This design was run with a modified .lib file in place of the original IHP SG13G2 PDK's. Gate delays, capacitances and power were changed (see the excerpt below), so these are not the results of the original IHP SG13G2. The PDK's .lef, .gds and wire RC files are unchanged.

--- src/rtl/alu_mult_seq_pkg.sv ---
// Shared constants for the sequential multiplier:
// ALU function codes and multiplier FSM state encoding.
package alu_mult_seq_pkg;

    localparam logic [5:0] FN_ADD   = 6'd32;
    localparam logic [5:0] FN_SUB   = 6'd34;
    localparam logic [5:0] FN_AND   = 6'd36;
    localparam logic [5:0] FN_OR    = 6'd37;
    localparam logic [5:0] FN_SLT   = 6'd42;
    localparam logic [5:0] FN_MULTU = 6'd25;

    localparam logic [1:0] S_IDLE = 2'd0;
    localparam logic [1:0] S_CALC = 2'd1;
    localparam logic [1:0] S_DONE = 2'd2;

endpackage

--- src/rtl/mult_seq_cnt.sv ---
// Iteration counter for the shift-and-add multiplier.
// Ports: clk, reset (async high), clr, en; tc_o high when count == WIDTH-1.
module mult_seq_cnt #(
    parameter int WIDTH = 32,
    parameter int CNT_W = 6
) (
    input  logic clk,
    input  logic reset,
    input  logic clr,
    input  logic en,
    output logic tc_o
);

    logic [CNT_W-1:0] cnt_q;
    logic [CNT_W-1:0] cnt_d;

    always_comb begin
        cnt_d = cnt_q;
        if (clr) begin
            cnt_d = '0;
        end else if (en) begin
            cnt_d = cnt_q + 1'b1;
        end
    end

    always_ff @(posedge clk or posedge reset) begin
        if (reset) begin
            cnt_q <= '0;
        end else begin
            cnt_q <= cnt_d;
        end
    end

    assign tc_o = (cnt_q == CNT_W'(WIDTH - 1));

endmodule

--- src/rtl/alu_mult_seq.sv ---
// Sequences the shared external ALU to compute an unsigned
// WIDTH x WIDTH multiply (MULTU) by shift-and-add over WIDTH cycles.
// Ports: clk, reset (async high); start/funct/dataA/dataB request;
// busy/done/illegal status; hi/lo product; alu_a/alu_b/alu_signal
// drive the ALU, alu_result/alu_cout return its sum.
// Optional: define MULT_ZERO_SKIP_EN to finish at once on zero operands.
module alu_mult_seq
    import alu_mult_seq_pkg::*;
#(
    parameter int WIDTH = 32,
    parameter int CNT_W = 6
) (
    input  logic             clk,
    input  logic             reset,
    input  logic             start,
    input  logic [5:0]       funct,
    input  logic [WIDTH-1:0] dataA,
    input  logic [WIDTH-1:0] dataB,
    output logic             busy,
    output logic             done,
    output logic             illegal,
    output logic [WIDTH-1:0] hi,
    output logic [WIDTH-1:0] lo,
    output logic [WIDTH-1:0] alu_a,
    output logic [WIDTH-1:0] alu_b,
    output logic [5:0]       alu_signal,
    input  logic [WIDTH-1:0] alu_result,
    input  logic             alu_cout
);

    logic [1:0]       state_q, state_d;
    logic [WIDTH-1:0] hi_q, hi_d;
    logic [WIDTH-1:0] lo_q, lo_d;
    logic [WIDTH-1:0] mcand_q, mcand_d;
    logic             illegal_q, illegal_d;
    logic             is_idle, is_calc;
    logic             accept, zero_op, tc;

    assign is_idle = (state_q == S_IDLE);
    assign is_calc = (state_q == S_CALC);
    assign accept  = is_idle && start && (funct == FN_MULTU);

`ifdef MULT_ZERO_SKIP_EN
    assign zero_op = (dataA == '0) || (dataB == '0);
`else
    assign zero_op = 1'b0;
`endif

    mult_seq_cnt #(
        .WIDTH (WIDTH),
        .CNT_W (CNT_W)
    ) u_cnt (
        .clk   (clk),
        .reset (reset),
        .clr   (is_idle),
        .en    (is_calc),
        .tc_o  (tc)
    );

    always_ff @(posedge clk or posedge reset) begin
        if (reset) begin
            state_q <= S_IDLE;
        end else begin
            state_q <= state_d;
        end
    end

    always_comb begin
        state_d = state_q;
        unique case (state_q)
            S_IDLE: if (accept) state_d = zero_op ? S_DONE : S_CALC;
            S_CALC: if (tc) state_d = S_DONE;
            S_DONE: state_d = S_IDLE;
            default: state_d = S_IDLE;
        endcase
    end

    always_comb begin
        busy  = is_calc;
        done  = (state_q == S_DONE);
        alu_a = '0;
        alu_b = '0;
        if (is_calc) begin
            alu_a = hi_q;
            alu_b = lo_q[0] ? mcand_q : '0;
        end
    end

    assign alu_signal = FN_ADD;

    // Sum of partial and (multiplier bit ? mcand : 0), carry included,
    // shifts right one place into {hi,lo} consuming one multiplier bit.
    always_comb begin
        hi_d      = hi_q;
        lo_d      = lo_q;
        mcand_d   = mcand_q;
        illegal_d = is_idle && start && (funct != FN_MULTU);
        if (accept) begin
            mcand_d = dataA;
            hi_d    = '0;
            lo_d    = zero_op ? '0 : dataB;
        end else if (is_calc) begin
            {hi_d, lo_d} = {alu_cout, alu_result, lo_q[WIDTH-1:1]};
        end
    end

    always_ff @(posedge clk or posedge reset) begin
        if (reset) begin
            hi_q      <= '0;
            lo_q      <= '0;
            mcand_q   <= '0;
            illegal_q <= 1'b0;
        end else begin
            hi_q      <= hi_d;
            lo_q      <= lo_d;
            mcand_q   <= mcand_d;
            illegal_q <= illegal_d;
        end
    end

    assign hi      = hi_q;
    assign lo      = lo_q;
    assign illegal = illegal_q;

endmodule

--- config.mk ---
export PLATFORM = ihp-sg13g2
export DESIGN_NAME = alu_mult_seq
export DESIGN_NICKNAME = d
export VERILOG_FILES = /design/src/rtl/alu_mult_seq_pkg.sv /design/src/rtl/mult_seq_cnt.sv /design/src/rtl/alu_mult_seq.sv
export SDC_FILE = /design/constraint.sdc
export NUM_CORES = 1
export LEC_CHECK = 0
export BUFFER_PORTS_ARGS = -buffer_cell sg13g2_buf_1
export CAP_MARGIN = 5
export CORE_MARGIN = 25
export CORE_UTILIZATION = 50
export CTS_CLUSTER_DIAMETER = 100
export DETAILED_ROUTE_END_ITERATION = 12
export LIB_FILES = /design/modified/sg13g2_stdcell_typ_1p20V_25C.lib
export PLACE_DENSITY = 0.83
export SLEW_MARGIN = 0
export SYNTH_ARGS = -nofsm -noshare
export SYNTH_HDL_FRONTEND = slang
export SYNTH_SLANG_ARGS = --single-unit
--- constraint.sdc ---
create_clock -name clk -period 4.77 [get_ports clk]
set_input_delay 0.2385 -clock clk [delete_from_list [all_inputs] [get_ports clk]]
set_output_delay 0.2385 -clock clk [all_outputs]
set_load 0.01 [all_outputs]
--- ihp-sg13g2_excerpts/config.mk ---
# From ihp-sg13g2/config.mk (excerpt)
# The design's config.mk overrides what is set with ?=.
export DONT_USE_CELLS += \
sg13g2_lgcp_1 \
sg13g2_sighold \
sg13g2_slgcp_1 \
sg13g2_dfrbp_2
export CORE_MARGIN ?= 17.5
export PLACE_DENSITY ?= 0.65
export MIN_ROUTING_LAYER    ?= Metal2
export MAX_ROUTING_LAYER    ?= Metal5
--- ihp-sg13g2_excerpts/tech.lef ---
# From ihp-sg13g2/lef/sg13g2_tech.lef (excerpt)
LAYER Metal2
  TYPE ROUTING ;
  DIRECTION VERTICAL ;
  PITCH 0.48 ;
  WIDTH 0.20 ;
END Metal2
LAYER Metal3
  TYPE ROUTING ;
  DIRECTION HORIZONTAL ;
  PITCH 0.42 ;
  WIDTH 0.20 ;
END Metal3
LAYER Metal4
  TYPE ROUTING ;
  DIRECTION VERTICAL ;
  PITCH 0.48 ;
  WIDTH 0.20 ;
END Metal4
LAYER Metal5
  TYPE ROUTING ;
  DIRECTION HORIZONTAL ;
  PITCH 0.42 ;
  WIDTH 0.20 ;
END Metal5
# From ihp-sg13g2/lef/sg13g2_stdcell.lef (excerpt)
SITE CoreSite
  CLASS CORE ;
  SIZE 0.48 BY 3.78 ;
END CoreSite
--- ihp-sg13g2_excerpts/setRC.tcl ---
# From ihp-sg13g2/setRC.tcl (excerpt)
# Resistance in kohm and capacitance in pF, per um of wire. Final timing uses extracted values instead.
set_layer_rc -layer Metal2 -resistance 2.53519E-03 -capacitance 1.69121E-04
set_layer_rc -layer Metal3 -resistance 1.54329E-03 -capacitance 1.82832E-04
set_layer_rc -layer Metal4 -resistance 6.31424E-04 -capacitance 1.66454E-04
set_layer_rc -layer Metal5 -resistance 6.84051E-04 -capacitance 8.57431E-05
set_wire_rc -signal -resistance 2.07259E-03 -capacitance 1.73072E-04
set_wire_rc -clock -resistance 2.48603E-03 -capacitance 1.44812E-04
--- ihp-sg13g2_excerpts/modified/cells.lib ---
/* Modified .lib (not the original IHP SG13G2 values) */
/* Excerpt of the modified library that the flow read. Cells: for some kinds of gate, the type with
   the most total area after synthesis (run 1). Some cells of the worst setup path after synthesis
   (run 1) are included. Delay tables are given for some arcs of that path, cut to the rows and
   columns near its slews and loads. Further tables are examples, with their first few index points
   only. Other cells, attributes and tables are omitted. */
/* /design/modified/sg13g2_stdcell_typ_1p20V_25C.lib (modified) */
library (sg13g2_stdcell_typ_1p20V_25C) {
  delay_model : table_lookup;
  capacitive_load_unit (1,pf);
  leakage_power_unit : "1pW";
  time_unit : "1ns";
  voltage_unit : "1V";
  input_threshold_pct_fall : 50;
  input_threshold_pct_rise : 50;
  nom_voltage : 1.2;
  output_threshold_pct_fall : 50;
  output_threshold_pct_rise : 50;
  slew_lower_threshold_pct_fall : 20;
  slew_lower_threshold_pct_rise : 20;
  slew_upper_threshold_pct_fall : 80;
  slew_upper_threshold_pct_rise : 80;
  power_lut_template (POWER_7x7ds1) {
    variable_1 : input_transition_time;
    variable_2 : total_output_net_capacitance;
  }
  lu_table_template (TIMING_DELAY_7x7ds1) {
    variable_1 : input_net_transition;
    variable_2 : total_output_net_capacitance;
  }
  power_lut_template (passive_POWER_7x1ds1) {
    variable_1 : input_transition_time;
  }
  cell (sg13g2_a21oi_1) {
    area : 9.072;
    cell_leakage_power : 124.78;
    pin (Y) {
      direction : "output";
      function : "!((A1*A2)+B1)";
      timing () {
        related_pin : "A1";
        timing_sense : negative_unate;
        timing_type : combinational;
        cell_rise (TIMING_DELAY_7x7ds1) {
          index_1 ("0.0186, 0.0966, 0.174");
          index_2 ("0.001, 0.0234");
          values ( \
            "0.0750563, 0.285925", \
            "0.116236, 0.337859", \
            "0.138779, 0.381523" \
          );
        }
      }
    }
    pin (A1) {
      direction : "input";
      capacitance : 0.00283308;
    }
    pin (A2) {
      direction : "input";
      capacitance : 0.00286652;
    }
    pin (B1) {
      direction : "input";
      capacitance : 0.00270559;
    }
  }
  cell (sg13g2_and2_1) {
    area : 9.072;
    cell_leakage_power : 127.977;
    pin (X) {
      direction : "output";
      function : "(A*B)";
      timing () {
        related_pin : "B";
        timing_sense : positive_unate;
        timing_type : combinational;
        cell_rise (TIMING_DELAY_7x7ds1) {
          index_1 ("0.0186, 0.0966, 0.174");
          index_2 ("0.001, 0.0234");
          values ( \
            "0.0992102, 0.19559", \
            "0.142495, 0.23998", \
            "0.172004, 0.271166" \
          );
        }
      }
      internal_power () {
        related_pin : "B";
        rise_power (POWER_7x7ds1) {
          index_1 ("0.0186, 0.0966, 0.174");
          index_2 ("0.001, 0.0234");
          values ( \
            "0.00874091, 0.0091911", \
            "0.00846514, 0.00886815", \
            "0.0084149, 0.00875084" \
          );
        }
      }
    }
    pin (A) {
      direction : "input";
      capacitance : 0.00226288;
    }
    pin (B) {
      direction : "input";
      capacitance : 0.00225715;
    }
  }
  cell (sg13g2_buf_2) {
    area : 9.072;
    pin (X) {
      direction : "output";
      function : "A";
      timing () {
        related_pin : "A";
        timing_sense : positive_unate;
        timing_type : combinational;
        cell_rise (TIMING_DELAY_7x7ds1) {
          index_1 ("0.0186, 0.0966, 0.174");
          index_2 ("0.001, 0.0468, 0.078");
          values ( \
            "0.0869059, 0.195613, 0.263449", \
            "0.144938, 0.255321, 0.323082", \
            "0.182486, 0.295165, 0.36303" \
          );
        }
      }
    }
    pin (A) {
      direction : "input";
      capacitance : 0.00251449;
    }
  }
  cell (sg13g2_buf_8) {
    area : 23.5872;
    cell_leakage_power : 755.032;
    pin (X) {
      direction : "output";
      function : "A";
    }
    pin (A) {
      direction : "input";
      capacitance : 0.00822315;
    }
  }
  cell (sg13g2_dfrbpq_1) {
    area : 48.9888;
    cell_leakage_power : 510.516;
    pin (Q) {
      direction : "output";
      function : "IQ";
      timing () {
        related_pin : "CLK";
        timing_sense : non_unate;
        timing_type : rising_edge;
        cell_rise (TIMING_DELAY_7x7ds1) {
          index_1 ("0.0186, 0.0966");
          index_2 ("0.001, 0.0234");
          values ( \
            "0.184448, 0.261436", \
            "0.228782, 0.306448" \
          );
        }
      }
    }
    pin (CLK) {
      direction : "input";
      capacitance : 0.00218805;
      internal_power () {
        rise_power (passive_POWER_7x1ds1) {
          index_1 ("0.0186, 0.0966");
          values ( \
            "0.0163493, 0.0157775" \
          );
        }
      }
    }
    pin (D) {
      direction : "input";
      capacitance : 0.0011215;
    }
    pin (RESET_B) {
      direction : "input";
      capacitance : 0.00401846;
    }
    ff (IQ,IQN) {
      clear : "RESET_B'";
      clocked_on : "CLK";
      next_state : "D";
    }
  }
  cell (sg13g2_inv_1) {
    area : 5.4432;
    cell_leakage_power : 91.9847;
    pin (Y) {
      direction : "output";
      function : "!(A)";
    }
    pin (A) {
      direction : "input";
      capacitance : 0.00272408;
    }
  }
  cell (sg13g2_inv_2) {
    area : 7.2576;
    pin (Y) {
      direction : "output";
      function : "!(A)";
      timing () {
        related_pin : "A";
        timing_sense : negative_unate;
        timing_type : combinational;
        cell_rise (TIMING_DELAY_7x7ds1) {
          index_1 ("0.0186, 0.0966");
          index_2 ("0.001, 0.0468, 0.078");
          values ( \
            "0.0209217, 0.0986335, 0.149232", \
            "0.0393863, 0.148258, 0.200885" \
          );
        }
      }
    }
    pin (A) {
      direction : "input";
      capacitance : 0.00539114;
    }
  }
  cell (sg13g2_mux2_1) {
    area : 18.144;
    cell_leakage_power : 211.852;
    pin (X) {
      direction : "output";
      function : "(!S*A0)+(S*A1)";
      timing () {
        related_pin : "A0";
        timing_sense : positive_unate;
        timing_type : combinational;
        cell_rise (TIMING_DELAY_7x7ds1) {
          index_1 ("0.0186, 0.0966");
          index_2 ("0.001, 0.0234, 0.039");
          values ( \
            "0.0738744, 0.139909, 0.181417", \
            "0.107082, 0.173428, 0.215026" \
          );
        }
      }
      internal_power () {
        related_pin : "S";
        rise_power (POWER_7x7ds1) {
          index_1 ("0.0186, 0.0966, 0.174");
          index_2 ("0.001, 0.0234");
          values ( \
            "0.0172459, 0.017969", \
            "0.0170723, 0.0177588", \
            "0.017013, 0.017565" \
          );
        }
      }
    }
    pin (A0) {
      direction : "input";
      capacitance : 0.00191858;
    }
    pin (A1) {
      direction : "input";
      capacitance : 0.00199038;
    }
    pin (S) {
      direction : "input";
      capacitance : 0.00348471;
    }
  }
  cell (sg13g2_nand2_1) {
    area : 7.2576;
    cell_leakage_power : 98.3072;
    pin (Y) {
      direction : "output";
      function : "!(A*B)";
    }
    pin (A) {
      direction : "input";
      capacitance : 0.00210673;
    }
    pin (B) {
      direction : "input";
      capacitance : 0.00217403;
    }
  }
  cell (sg13g2_nand2b_1) {
    area : 9.072;
    pin (Y) {
      direction : "output";
      function : "!(!A_N*B)";
      timing () {
        related_pin : "B";
        timing_sense : negative_unate;
        timing_type : combinational;
        cell_fall (TIMING_DELAY_7x7ds1) {
          index_1 ("0.0186, 0.0966");
          index_2 ("0.001, 0.0234");
          values ( \
            "0.0541332, 0.189484", \
            "0.0874718, 0.240191" \
          );
        }
      }
    }
    pin (A_N) {
      direction : "input";
      capacitance : 0.00163679;
    }
    pin (B) {
      direction : "input";
      capacitance : 0.00220852;
    }
  }
  cell (sg13g2_nor2_1) {
    area : 7.2576;
    cell_leakage_power : 116.093;
    pin (Y) {
      direction : "output";
      function : "!(A+B)";
      timing () {
        related_pin : "A";
        timing_sense : negative_unate;
        timing_type : combinational;
        cell_rise (TIMING_DELAY_7x7ds1) {
          index_1 ("0.0186, 0.0966, 0.174");
          index_2 ("0.001, 0.0234, 0.039");
          values ( \
            "0.0545323, 0.224792, 0.341505", \
            "0.0852938, 0.265252, 0.382357", \
            "0.102008, 0.300555, 0.419154" \
          );
        }
      }
    }
    pin (A) {
      direction : "input";
      capacitance : 0.00249336;
    }
    pin (B) {
      direction : "input";
      capacitance : 0.00239363;
    }
  }
  cell (sg13g2_o21ai_1) {
    area : 9.072;
    cell_leakage_power : 98.7792;
    pin (Y) {
      direction : "output";
      function : "!((A1+A2)*B1)";
      timing () {
        related_pin : "A1";
        timing_sense : negative_unate;
        timing_type : combinational;
        cell_rise (TIMING_DELAY_7x7ds1) {
          index_1 ("0.0186, 0.0966");
          index_2 ("0.001, 0.0234");
          values ( \
            "0.10561, 0.353331", \
            "0.15065, 0.404531" \
          );
        }
      }
    }
    pin (A1) {
      direction : "input";
      capacitance : 0.00306811;
    }
    pin (A2) {
      direction : "input";
      capacitance : 0.00303995;
    }
    pin (B1) {
      direction : "input";
      capacitance : 0.00292076;
    }
  }
  cell (sg13g2_tiehi) {
    area : 7.2576;
    cell_leakage_power : 56.3241;
    pin (L_HI) {
      direction : "output";
      function : "1";
    }
  }
}
Results with the modified .lib:
Yosys cells after proc, flatten, opt, wreduce, memory -nomap -nowiden

Index checks and enable logic that the tools add are counted.

Input bits: 106
Flip-flop bits (word level): 105
Logic and storage cells: 33
Output and inout bits: 137

Reduce and logical (&&, ||, !) cells: 7
Add/subtract/negate cells: 1
Multiplexer cells: 12
Eq/ne operators: 7

Operator list:

| operator                                                                 | count |
|---|---|
| 32-bit two-way mux                                                       | 7 |
| 6-bit by 5-bit equality test with 1-bit output (second input constant)   | 2 |
| 6-bit two-way mux                                                        | 2 |
| 6-bit by 1-bit adder with 6-bit output (second input constant)           | 1 |
| 6-bit by 5-bit inequality test with 1-bit output (second input constant) | 1 |
| 2-bit two-way mux                                                        | 2 |
| 2-bit by 1-bit inequality test with 1-bit output (second input constant) | 2 |
| 2-bit one-hot mux with 2 select lines                                    | 1 |
| 2-bit nonzero test                                                       | 2 |
| 1-bit logical AND                                                        | 3 |
| 2-bit by 1-bit equality test with 1-bit output (second input constant)   | 1 |
| 2-bit equality test (second input constant)                              | 1 |
| 2-bit zero test                                                          | 1 |
| 2-bit AND reduction                                                      | 1 |

Longest topological paths before layout

Gate-level depths: netlist (run 1).

Word-level depth: 5
Gate-level depth with buffers: 8
Depth with buffers taken out: 4

Hierarchy

Synthesis (run 1) repeated with hierarchy kept, for this count alone.

Cell total of the unflattened synthesis: 436
Area total of the unflattened synthesis: 9382.3 um2

Modules (own cells, without submodules):

| module       | seq. area each (um2) | times used | cells each | area each (um2) |
|---|---|---|---|---|
| alu_mult_seq | 4849.9               | 1          | 407        | 8859.7 |
| mult_seq_cnt | 293.9                | 1          | 29         | 522.5 |

Least setup slack after synthesis (run 1)

No wires, ideal clock.

Path type: register to output
Start: register state_q[0]
End: output port alu_a[15]
Arrival: 1.206 ns
Required time: 4.532 ns
Stages on the path, launching flop included: 8
Path buffers: 4
Path slack: 3.325 ns
Path through: dfrbpq_1 -> buf_8 -> nand2b_1 -> buf_4 -> inv_2 -> buf_2 -> buf_2 -> and2_1

Cells in the longest elaborated chain, start to end: 2

RTL lines:

| item                                           | RTL line           | text |
|---|---|---|
| start, declared                                | alu_mult_seq.sv:31 | `logic [1:0] state_q, state_d;` |
| start signal, assigned                         | alu_mult_seq.sv:64 | `state_q <= state_d;` |
| 2-bit by 1-bit equality test with 1-bit output | alu_mult_seq.sv:40 | `assign is_calc = (state_q == S_CALC);` |
| named net busy                                 | alu_mult_seq.sv:19 | `output logic busy,` |
| 32-bit two-way mux                             | alu_mult_seq.sv:83 | `if (is_calc) begin` |
| end, declared                                  | alu_mult_seq.sv:24 | `output logic [WIDTH-1:0] alu_a,` |

The timed path passes the listed nets, and every way through them passes these cells.

Worst setup path in the final report (run 1)

Start: register state_q[0]
End: output port alu_a[6]

Cells in the longest elaborated chain, start to end: 2

RTL lines:

| item                                           | RTL line |
|---|---|
| 2-bit by 1-bit equality test with 1-bit output | alu_mult_seq.sv:40 |
| 32-bit two-way mux                             | alu_mult_seq.sv:83 |

Every way passes these cells.

Use of the excerpt's cells after synthesis (run 1)

Cells by type:

| library cell     | count | area (um2) |
|---|---|---|
| dfrbpq_1         | 105   | 5143.8 |
| and2_1           | 84    | 762.0 |
| mux2_1           | 36    | 653.2 |
| nand2_1          | 84    | 609.6 |
| o21ai_1          | 35    | 317.5 |
| a21oi_1          | 32    | 290.3 |
| buf_8            | 8     | 188.7 |
| buf_2            | 13    | 117.9 |
| inv_1            | 20    | 108.9 |
| nor2_1           | 7     | 50.8 |
| nand2b_1         | 1     | 9.1 |
| inv_2            | 1     | 7.3 |
| tiehi            | 1     | 7.3 |
| other types (14) | 111   | 1111.5 |
| all cells        | 538   | 9377.9 |

Worst setup path after synthesis (run 1), arc by arc

No wires, ideal clock.

Path type: register to output
Clock arrival at the launching flip-flop: 0.0000 ns

Arc by arc:

| library cell | arc    | transitions | input slew (ns) | load capacitance (pF) | arc delay (ns) | output arrival (ns) |
|---|---|---|---|---|---|---|
| dfrbpq_1     | CLK->Q | rise->rise  | 0.0000          | 0.0084                | 0.1991         | 0.1991 |
| buf_8        | A->X   | rise->rise  | 0.0536          | 0.0232                | 0.1264         | 0.3255 |
| nand2b_1     | B->Y   | rise->fall  | 0.0413          | 0.0034                | 0.0789         | 0.4044 |
| buf_4        | A->X   | fall->fall  | 0.0529          | 0.0234                | 0.1466         | 0.5510 |
| inv_2        | A->Y   | fall->rise  | 0.0522          | 0.0180                | 0.0628         | 0.6138 |
| buf_2        | A->X   | rise->rise  | 0.0574          | 0.0284                | 0.1813         | 0.7950 |
| buf_2        | A->X   | rise->rise  | 0.1071          | 0.0307                | 0.2219         | 1.0169 |
| and2_1       | B->X   | rise->rise  | 0.1158          | 0.0100                | 0.1891         | 1.2061 |

Arrival: 1.2061 ns
Required time: 4.5315 ns
Path slack: 3.3254 ns

Results with the modified .lib:
==> impl_metrics.json, run 1 <==
{
  "drt_iter0_drc": 491,
  "cts_sink_cnt": 105,
  "peakVddDrop_uv": 3020,
  "first_global_vias": 5307,
  "worst_hold_path_type": "primary input to asynchronous set/reset pin",
  "final-instance-count-excl-fill": 904,
  "htreeDepth": 4,
  "globalRouteTotalUtil_pct": 10.3,
  "worstPathCellList": "nand2b_1, buf_1, inv_2, buf_1, buf_1, buf_1, buf_1, and2_1, buf_1",
  "wl_per_cell_microns": 29.8,
  "tightestPinTransition_ns": 0.730,
  "worst_path_max_delay_cell": "sg13g2_dfrbpq_1",
  "post-route-cell-area_sq_mm": 0.0128,
  "layout-area-overhead-vs-synth_pct": 37.0,
  "preCtsSetupSlack_ns": 2.24,
  "gp_congestion": 0.567,
  "max_slew_margin_pct": 70.9,
  "grt.overflow.total": 0,
  "tapCellCount": 0,
  "element_type_at_the_critical_path_start": "register",
  "route.detailed.vias_per_inst": 5.83,
  "drt-total-wl_microns": 26900,
  "timing.max_cap.violations": 0,
  "grt_setup_unrepaired": "no",
  "synthDistinctLibCells": 27,
  "yosysWarnings": 1,
  "worst_setup_hold_path_clk_slew_ns": 0.06,
  "buffers_on_ports": 236,
  "final-setup-viol-count": 0,
  "io_pins": 243,
  "design.core.area_sq_mm": 0.0180,
  "synth.top_cell.area_share_pct": 54.9,
  "antennaDiodeCount": 0,
  "post-route-drc-count": 0,
  "crit_path_end_kind": "primary output",
  "dieHeight_microns": 187,
  "post_synth_inst_count": 538,
  "critical_path.most_common_cell": "sg13g2_buf_1",
  "finalNetCount": 1005,
  "tns_ns": 0,
  "iteration_count_of_the_initial_detailed_routing_pass": 4,
  "slew_viol_final": 0,
  "critical_path.n_buffers_inverters": 7,
  "outcome": "finished, violations left",
  "cts.repair_timing.setup_buffer_count": 0,
  "max-clock-path-buffers": 2,
  "grt_start_max_net_pins": 17,
  "dp.final_hpwl_microns": 20300,
  "antenna_found_initial": 0,
  "number_of_buffers_inserted_during_clock_tree_synthesis": 17,
  "timing.critical_path.max_delay_family": "buffers and inverters",
  "placed_cell_areas_sq_mm": 0.0111,
  "worstSkewPairLatency_ns": 0.54,
  "critPathArrivalTime_ns": 2.87,
  "leakage_nw": 420,
  "die_width_microns": 187,
  "critical_setup_path_class": "register to primary output",
  "routed-via-count": 5268,
  "finalWorstSetupSlack_ns": 1.66,
  "maxClockFrequency_mhz": 322,
  "post-place-cells": 798,
  "violations": "max-fanout violations",
  "syn-cell-area_sq_mm": 0.00938,
  "fp-row-count": 35,
  "ys_ff_latch": 105,
  "initial_core_util_pct": 52.0,
  "post-route-period-util_pct": 65.2,
  "dieArea_sq_mm": 0.0350,
  "syn_avg_cell_area_sq_um": 17.4,
  "pwr_density_cell_mw_per_mm2": 255,
  "regToRegSetupSlack_ns": 1.77,
  "clock_skew_ns": 0.00543,
  "cts_tree": "done",
  "period_minus_slack_ns": 3.11,
  "yosysTopAreaCell": "sg13g2_dfrbpq_1",
  "drv_fanout": 1,
  "filler_cell_count": 806,
  "cpPeakStageDelay_ns": 0.32,
  "cell_chosen_for_the_clock_root": "sg13g2_buf_4",
  "first_pass_grt_wire_length_microns": 39600,
  "yosysSeqAreaShare_pct": 54.9,
  "drt.antenna.violating_nets": 0,
  "finalHoldViolCount": 0,
  "synthFlopType": "sg13g2_dfrbpq_1",
  "synth.area.top_cells": "sg13g2_dfrbpq_1 55%, sg13g2_and2_1 8.1%, sg13g2_mux2_1 7.0%",
  "critPathMaxFanout": 8,
  "post_route_cells_drive_above_1_share_pct": 2.54,
  "required_ns": 4.53
}
## state kept, by name, indices dropped and copies added, names as in the netlist
signal and flops:
hi 32, lo 32, illegal 1, mcand_q 32, state_q 2, u_cnt.cnt_q 6
## metrics by stage
step / total power [mW] / hold slack (ns) / utilization (%)
after detailed placement: 2.66 / 0.337 / 61.4
after global placement: 2.64 / 0.334 / 61.4
after floorplan: 2.43 / 0.323 / -
after global routing: 3.37 / 0.0288 / 71.2
after CTS: 3.27 / 0.0332 / 71.2
final: 3.27 / 0.0419 / 71.2
## placed cells by master (no fill, tap or decap), drive strengths merged
cell type	instances
inv	21
o21ai	35
nand4	3
nand2b	1
and3	15
and4	1
a22oi	19
nor3	1
buf	329
nand3b	1
nor2b	2
dfrbpq	105
mux2	36
tielo	5
dlygate4sd3	82
nand3	36
tiehi	1
a21oi	32
nor2	9
nand2	86
and2	84
## power by group
group / internal [mW] / switching, mW
combinational: 0.276 / 0.221
sequential: 2.11 / 0.0861
clock: 0.395 / 0.186
total: 2.78 / 0.493
## layout make-up
class / instances / area [sq um] / share of cell area, %
Clock buffer: 24 / 443 / 3.45
Inverter: 21 / 116 / 0.904
Multi-Input combinational cell: 361 / 3550 / 27.6
Sequential cell: 105 / 5140 / 40.0
Tie cell: 6 / 43.5 / 0.339
Timing Repair Buffer: 387 / 3550 / 27.6
## routing by layer
layer   vias to the layer above  wire [microns]  track usage (%)
Metal5                        -              19                0
Metal4                        2            1500            0.766
Metal3                      242           10300             14.0
Metal1                     2583               -                -
Metal2                     2441           15100             28.2
## Yosys cell counts (all sizes together) (2+ instances only)
cell and n:
dfrbpq 105, mux2 36, nor2 9, buf 49, nand4 3, a22oi 19, nor2b 2, nand3 36
and2 84, nand2 86, a21oi 32, inv 21, o21ai 35, and3 15
## kinds of logic (layout without fill, tap and decap cells)
| family | Yosys count | count (layout) | share of synthesized area, % |
|---|---|---|---|
| multiplexers | 36 | 36 | 6.97 |
| AND/OR/NAND/NOR | 239 | 239 | 22.2 |
| other | 2 | 6 | 0.155 |
| AO/OA/AOI/OAI | 86 | 86 | 8.68 |
| buffers and inverters | 70 | 432 | 7.14 |
| flip-flops | 105 | 105 | 54.9 |
## path summary, 6_finish.rpt
kind	start	endpoint	depth (start not counted)
max	state_q[0]$_DFFE_PP0P_	alu_a[6]	9
min	reset	mcand_q[1]$_DFFE_PP0P_	2
max reg2reg	state_q[0]$_DFFE_PP0P_	lo[31]$_DFFE_PP0P_	10
min reg2reg	mcand_q[18]$_DFFE_PP0P_	mcand_q[18]$_DFFE_PP0P_	1
max in group asynchronous	reset	mcand_q[30]$_DFFE_PP0P_	5
min in group clk	dataB[7]	lo[7]$_DFFE_PP0P_	4
## timing repair
action,in CTS,in global routing
gates resized for setup,0,0
hold buffers,82,0
endpoints found under the hold margin,81,0
Note: power is estimated with default switching activity, not from simulation.
==> run 2, diff against run 1 <==
Settings changed: ABC_AREA from default to 1, CORE_UTILIZATION 50 to 49, PLACE_DENSITY 0.83 to 0.82.
Clock period 4.77 ns to 2.9 ns, I/O delays scaled along.
Results with the modified .lib:
==> impl_metrics.json, run 2 <==
{
  "slew_viol_final": 0,
  "dieArea_sq_mm": 0.0356,
  "max-clock-path-buffers": 2,
  "post_synth_inst_count": 551,
  "post-place-cells": 820,
  "wl_metal3_microns": 11100,
  "design.core.area_sq_mm": 0.0187,
  "finalNetCount": 1044,
  "syn-cell-area_sq_mm": 0.00941,
  "peakVddDrop_uv": 4480,
  "cts_tree": "done",
  "grt_setup_unrepaired": "no",
  "depth_of_the_worst_register_to_register_path": 8,
  "synthFlopType": "sg13g2_dfrbpq_1",
  "period_minus_slack_ns": 2.66,
  "antennaDiodeCount": 0,
  "yosysMostFrequentCell": "sg13g2_nand2_1",
  "final-instance-count-excl-fill": 943,
  "mostFrequentLayoutCells": "313 x sg13g2_buf_1, 139 x sg13g2_nand2_1, 130 x sg13g2_nor2b_1",
  "globalRouteTotalUtil_pct": 9.88,
  "yosysTopAreaCell": "sg13g2_dfrbpq_1",
  "first_pass_grt_wire_length_microns": 39800,
  "htreeDepth": 4,
  "worstReg2RegStart": "state_q[1]$_DFFE_PP0P_",
  "element_type_at_the_critical_path_start": "register",
  "tightestPinTransition_ns": 0.583,
  "required_ns": 3.30,
  "initial_core_util_pct": 50.2,
  "finalWorstSetupSlack_ns": 0.241,
  "worst_setup_hold_path_clk_slew_ns": 0.06,
  "fp-row-count": 36,
  "syn_avg_cell_area_sq_um": 17.1,
  "violations": "max-fanout violations",
  "post_route_cells_drive_above_1_share_pct": 2.86,
  "grt_start_max_net_pins": 17,
  "layout-area-overhead-vs-synth_pct": 39.7,
  "ys_ff_latch": 105,
  "io_pins": 243,
  "critical_setup_path_class": "register to register",
  "preCtsSetupSlack_ns": 0.813,
  "drt.antenna.violating_nets": 0,
  "drt_iter0_drc": 359,
  "worst_hold_path_type": "primary input to asynchronous set/reset pin",
  "worst_path_max_delay_cell": "sg13g2_dlygate4sd3_1",
  "first_global_vias": 5276,
  "gp_congestion": 0.613,
  "cpPeakStageDelay_ns": 0.60,
  "worstPathCellList": "nor2_1, buf_1, buf_1, buf_1, nand2_1, nor2b_1, dlygate4sd3_1, nand2_1",
  "route.detailed.vias_per_inst": 5.42,
  "end_of_the_worst_register_to_register_path": "lo[31]$_DFFE_PP0P_",
  "routed-via-count": 5108,
  "crit_path_end_kind": "register",
  "dp.final_hpwl_microns": 19700,
  "critPathArrivalTime_ns": 3.06,
  "final-setup-viol-count": 0,
  "post-route-period-util_pct": 91.7,
  "outcome": "finished, violations left",
  "placed_cell_areas_sq_mm": 0.0111,
  "fin_worst_hold_slack_ns": 0.0379,
  "grt.overflow.total": 0,
  "detail_route.wirelength.metal2_microns": 14900,
  "cell_chosen_for_the_clock_root": "sg13g2_buf_4",
  "number_of_buffers_inserted_during_clock_tree_synthesis": 17,
  "timing.max_cap.violations": 0,
  "tns_ns": 0,
  "commonest_non_fill_non_tap_cell_in_the_layout": "sg13g2_buf_1",
  "pwr_density_cell_mw_per_mm2": 416,
  "antenna_found_initial": 0,
  "yosysWarnings": 1,
  "synth.area.top_cells": "sg13g2_dfrbpq_1 55%, sg13g2_nor2b_1 13%, sg13g2_nand2_1 11%",
  "max_slew_margin_pct": 76.7,
  "worstSkewPairLatency_ns": 0.54,
  "critical_path.most_common_cell": "sg13g2_buf_1",
  "iteration_count_of_the_initial_detailed_routing_pass": 4,
  "tapCellCount": 0,
  "synthDistinctLibCells": 24,
  "buffers_on_ports": 236,
  "post-route-drc-count": 0,
  "finalHoldViolCount": 0,
  "dieHeight_microns": 189,
  "regToRegSetupSlack_ns": 0.24,
  "die_width_microns": 189,
  "leakage_nw": 471,
  "synth.top_cell.area_share_pct": 54.7,
  "drv_fanout": 1,
  "metal4_wirelength_microns": 859,
  "cts_sink_cnt": 105,
  "synth_common_cells": "140 x sg13g2_nand2_1, 130 x sg13g2_nor2b_1, 105 x sg13g2_dfrbpq_1, 39 x sg13g2_nand3_1, 34 x sg13g2_a21oi_1",
  "post-route-cell-area_sq_mm": 0.0131,
  "maxClockFrequency_mhz": 376,
  "clock_skew_ns": 0.00417,
  "wl_per_cell_microns": 28.4,
  "critPathMaxFanout": 8,
  "filler_cell_count": 810,
  "drt-total-wl_microns": 26800,
  "yosysSeqAreaShare_pct": 54.7
}
-- run 2: cell count changes after synthesis, sizes merged, moves of 3 or more --
cell / previous run / this run
inv: 21 / 12
a22oi: 19 / 1
and3: 15 / 0
nand2: 86 / 141
nor2: 9 / 6
o21ai: 35 / 2
buf: 49 / 42
mux2: 36 / 32
nor2b: 2 / 131
nand3: 36 / 39
and2: 84 / 0
-- run 2: power by group --
part | switching (mW) | internal [mW]
sequential | 0.133 | 3.48
combinational | 0.353 | 0.555
clock | 0.305 | 0.650
-- run 2: worst max-delay path, delay by kind of cell, from the launching register on --
family / cells / cell delay [ns]
DFF: 1 / 0.27
and+or+nand+nor: 4 / 0.66
buffers and inverters: 4 / 1.58
-- run 2: per-stage QoR --
stage | total power, mW | util (%)
after CTS | 5.48 | 70.1
after global placement | 4.41 | 59.1
final | 5.47 | 70.1
after detailed placement | 4.44 | 59.1
after global routing | 5.63 | 70.1
after floorplan | 4.08 | -
-- run 2: timing repair --
| action | CTS | global route |
|---|---|---|
| endpoints found under the hold margin | 97 | 0 |
| setup buffers | 0 | 0 |
| resized for setup | 0 | 1 |
| endpoints found under the setup margin | 0 | 9 |
| hold buffers | 99 | 0 |
-- run 2: cell type report --
type	count	area, sq um	area share, %
flip-flops and latches	105	5140	39.1
multi-input cells	390	3590	27.3
tie cells	6	43.5	0.331
clock buffers	24	443	3.37
repair buffers	406	3850	29.3
inverters	12	76.2	0.580
-- run 2: worst max path at each step --
| stage | from | to | slack (ns) | cells after the start |
|---|---|---|---|---|
| 2_1_floorplan | reset | hi[0]$_DFFE_PP0P_ | 0.78 | 1 |
| 3_3_place_gp | state_q[1]$_DFFE_PP0P_ | lo[29]$_DFFE_PP0P_ | 0.89 | 9 |
| 3_5_place_dp | state_q[1]$_DFFE_PP0P_ | hi[2]$_DFFE_PP0P_ | 0.81 | 8 |
| 4_1_cts | state_q[0]$_DFFE_PP0P_ | alu_b[14] | 0.23 | 7 |
| 5_1_grt | state_q[0]$_DFFE_PP0P_ | lo[31]$_DFFE_PP0P_ | 0.008 | 9 |
| 6_report | state_q[1]$_DFFE_PP0P_ | lo[31]$_DFFE_PP0P_ | 0.24 | 8 |
-- run 2: cells by family after synthesis --
| logic type | after synthesis | share of synthesized area, % |
|---|---|---|
| simple gates | 321 | 28.4 |
| compound gates | 37 | 3.59 |
| flops | 105 | 54.7 |
| other cells | 2 | 0.154 |
| buf+inv | 54 | 7.08 |
| mux | 32 | 6.17 |
-- run 2: per-layer routing --
layer / track usage, % / share of wire [%]
Metal2: 26.0 / 55
Metal3: 14.3 / 41
Metal5: 0 / 0.071
Metal4: 0.593 / 3.2
==> run 3, diff against run 2 <==
Settings changed: CORE_UTILIZATION 49 to 50, CTS_BUF_LIST from default to sg13g2_buf_2 sg13g2_buf_4 sg13g2_buf_8, PLACE_DENSITY 0.82 to 0.83.
Results with the modified .lib:
==> impl_metrics.json, run 3 (synthesis gave the netlist of run 2 again) <==
{
  "die_width_microns": 187,
  "max-clock-path-buffers": 2,
  "dp.final_hpwl_microns": 19900,
  "route.detailed.vias_per_inst": 5.58,
  "worst_path_max_delay_cell": "sg13g2_dlygate4sd3_1",
  "drt-total-wl_microns": 27200,
  "finalWorstSetupSlack_ns": 0.168,
  "drt.antenna.violating_nets": 0,
  "initial_core_util_pct": 52.2,
  "worstSkewPairLatency_ns": 0.54,
  "worst_hold_path_type": "primary input to asynchronous set/reset pin",
  "antenna_found_initial": 0,
  "element_type_at_the_critical_path_start": "register",
  "placed_cell_areas_sq_mm": 0.0111,
  "critical_path.n_buffers_inverters": 5,
  "preCtsSetupSlack_ns": 0.833,
  "wl_metal3_microns": 11200,
  "first_pass_grt_wire_length_microns": 39900,
  "pwr_density_cell_mw_per_mm2": 419,
  "depth_of_the_worst_register_to_register_path": 11,
  "grt_setup_unrepaired": "no",
  "final-setup-viol-count": 0,
  "iteration_count_of_the_initial_detailed_routing_pass": 5,
  "fp-row-count": 35,
  "buffers_on_ports": 236,
  "cpPeakStageDelay_ns": 0.59,
  "cell_chosen_for_the_clock_root": "sg13g2_buf_4",
  "globalRouteTotalUtil_pct": 10.3,
  "max_slew_margin_pct": 80.3,
  "wl_per_cell_microns": 28.8,
  "htreeDepth": 4,
  "worstReg2RegStart": "state_q[1]$_DFFE_PP0P_",
  "io_pins": 243,
  "outcome": "finished, violations left",
  "grt.overflow.total": 0,
  "gp_congestion": 0.600,
  "leakage_nw": 429,
  "post-route-drc-count": 0,
  "tapCellCount": 0,
  "design.core.area_sq_mm": 0.0180,
  "dieHeight_microns": 187,
  "worst_setup_hold_path_clk_slew_ns": 0.06,
  "commonest_non_fill_non_tap_cell_in_the_layout": "sg13g2_buf_1",
  "required_ns": 3.29,
  "regArea_sq_mm": 0.00514,
  "cts_tree": "done",
  "post-route-cell-area_sq_mm": 0.0131,
  "dieArea_sq_mm": 0.0350,
  "metal4_wirelength_microns": 1340,
  "first_global_vias": 5283,
  "clock_skew_ns": 0.00709,
  "antennaDiodeCount": 0,
  "post_route_cells_drive_above_1_share_pct": 3.61,
  "routed-via-count": 5254,
  "number_of_buffers_inserted_during_clock_tree_synthesis": 17,
  "period_minus_slack_ns": 2.73,
  "filler_cell_count": 749,
  "tightestPinTransition_ns": 0.494,
  "postLayoutCoreUtil_pct": 72.8,
  "post-route-period-util_pct": 94.2,
  "critPathMaxFanout": 8,
  "layout-area-overhead-vs-synth_pct": 39.6,
  "regToRegSetupSlack_ns": 0.17,
  "detail_route.wirelength.metal2_microns": 14600,
  "drv_fanout": 1,
  "finalNetCount": 1043,
  "maxClockFrequency_mhz": 366,
  "crit_path_end_kind": "register",
  "violations": "max-fanout violations",
  "slew_viol_final": 0,
  "timing.critical_path.max_delay_family": "buffers and inverters",
  "peakVddDrop_uv": 15700,
  "timing.max_cap.violations": 0,
  "tns_ns": 0,
  "worstPathCellList": "inv_4, nand2_2, nor2b_2, nand3_1, buf_2, buf_1, buf_1, nor2b_1, nor2b_1, dlygate4sd3_1, nand2_1",
  "grt_start_max_net_pins": 17,
  "drt_iter0_drc": 396,
  "end_of_the_worst_register_to_register_path": "lo[31]$_DFFE_PP0P_",
  "critical_setup_path_class": "register to register",
  "finalHoldViolCount": 0,
  "multi_input_comb_area_sq_mm": 0.00359,
  "mostFrequentLayoutCells": "305 x sg13g2_buf_1, 140 x sg13g2_nand2_1, 130 x sg13g2_nor2b_1",
  "critPathArrivalTime_ns": 3.12,
  "number_of_resized_instances_in_the_post_cts_repair_step": 0,
  "cts_sink_cnt": 105
}
## run 3: cell types whose count changed in the layout (fill, tap and decap cells not counted), sizes merged
cell,change
dlygate4sd3,-1
## run 3: area by class of cell
cell class                      count  share of cell area (%)
Timing Repair Buffer              405                    29.2
Inverter                           12                   0.580
Multi-Input combinational cell    390                    27.3
Tie cell                            6                   0.331
Sequential cell                   105                    39.2
Clock buffer                       24                    3.47
## run 3: repair_timing
item	4_1_cts	5_1_grt
hold buffers	98	0
hold endpoints to repair	96	0
setup buffers	0	0
## run 3: power by group
group	internal (mW)	switching, mW	total [mW]
Clock	0.677	0.317	0.995
Combinational	0.554	0.344	0.898
Sequential	3.48	0.131	3.61
Total	4.71	0.793	5.50
## run 3: worst max-delay path by stage
stage                                 from                       to  slack [ns]  depth (start not counted)
floorplan                            reset        hi[0]$_DFFE_PP0P_        0.78                          1
global placement                  funct[0]  mcand_q[11]$_DFFE_PP0P_        0.89                          8
detailed placement  state_q[1]$_DFFE_PP0P_   mcand_q[9]$_DFFE_PP0P_        0.83                          8
CTS                 state_q[1]$_DFFE_PP0P_       lo[31]$_DFFE_PP0P_        0.26                         11
global route        state_q[1]$_DFFE_PP0P_       lo[31]$_DFFE_PP0P_        0.05                         11
finish              state_q[1]$_DFFE_PP0P_       lo[31]$_DFFE_PP0P_        0.17                         11
## run 3: through the flow
step | power, mW | instances | hold slack, ns
floorplan | 4.08 | 555 | 0.277
global placement | 4.41 | 820 | 0.332
detailed placement | 4.44 | 820 | 0.335
CTS | 5.51 | 942 | 0.0227
global route | 5.67 | 942 | 0.0223
finish | 5.50 | 942 | 0.0284
## run 3: layer usage
layer / share of wire [%] / track usage (%) / vias to the layer above
Metal5: 0 / 0 / -
Metal4: 4.9 / 1.01 / 0
Metal3: 41 / 14.4 / 209
Metal2: 54 / 27.3 / 2441
Metal1: - / - / 2604
## run 3: worst reg2reg max path: stages, from the launching register on
cell	delay, ns
sg13g2_dfrbpq_1	0.27
sg13g2_inv_4	0.06
sg13g2_nand2_2	0.08
sg13g2_nor2b_2	0.09
sg13g2_nand3_1	0.45
sg13g2_buf_2	0.34
sg13g2_buf_1	0.24
sg13g2_buf_1	0.23
sg13g2_nor2b_1	0.10
sg13g2_nor2b_1	0.06
sg13g2_dlygate4sd3_1	0.59
sg13g2_nand2_1	0.06
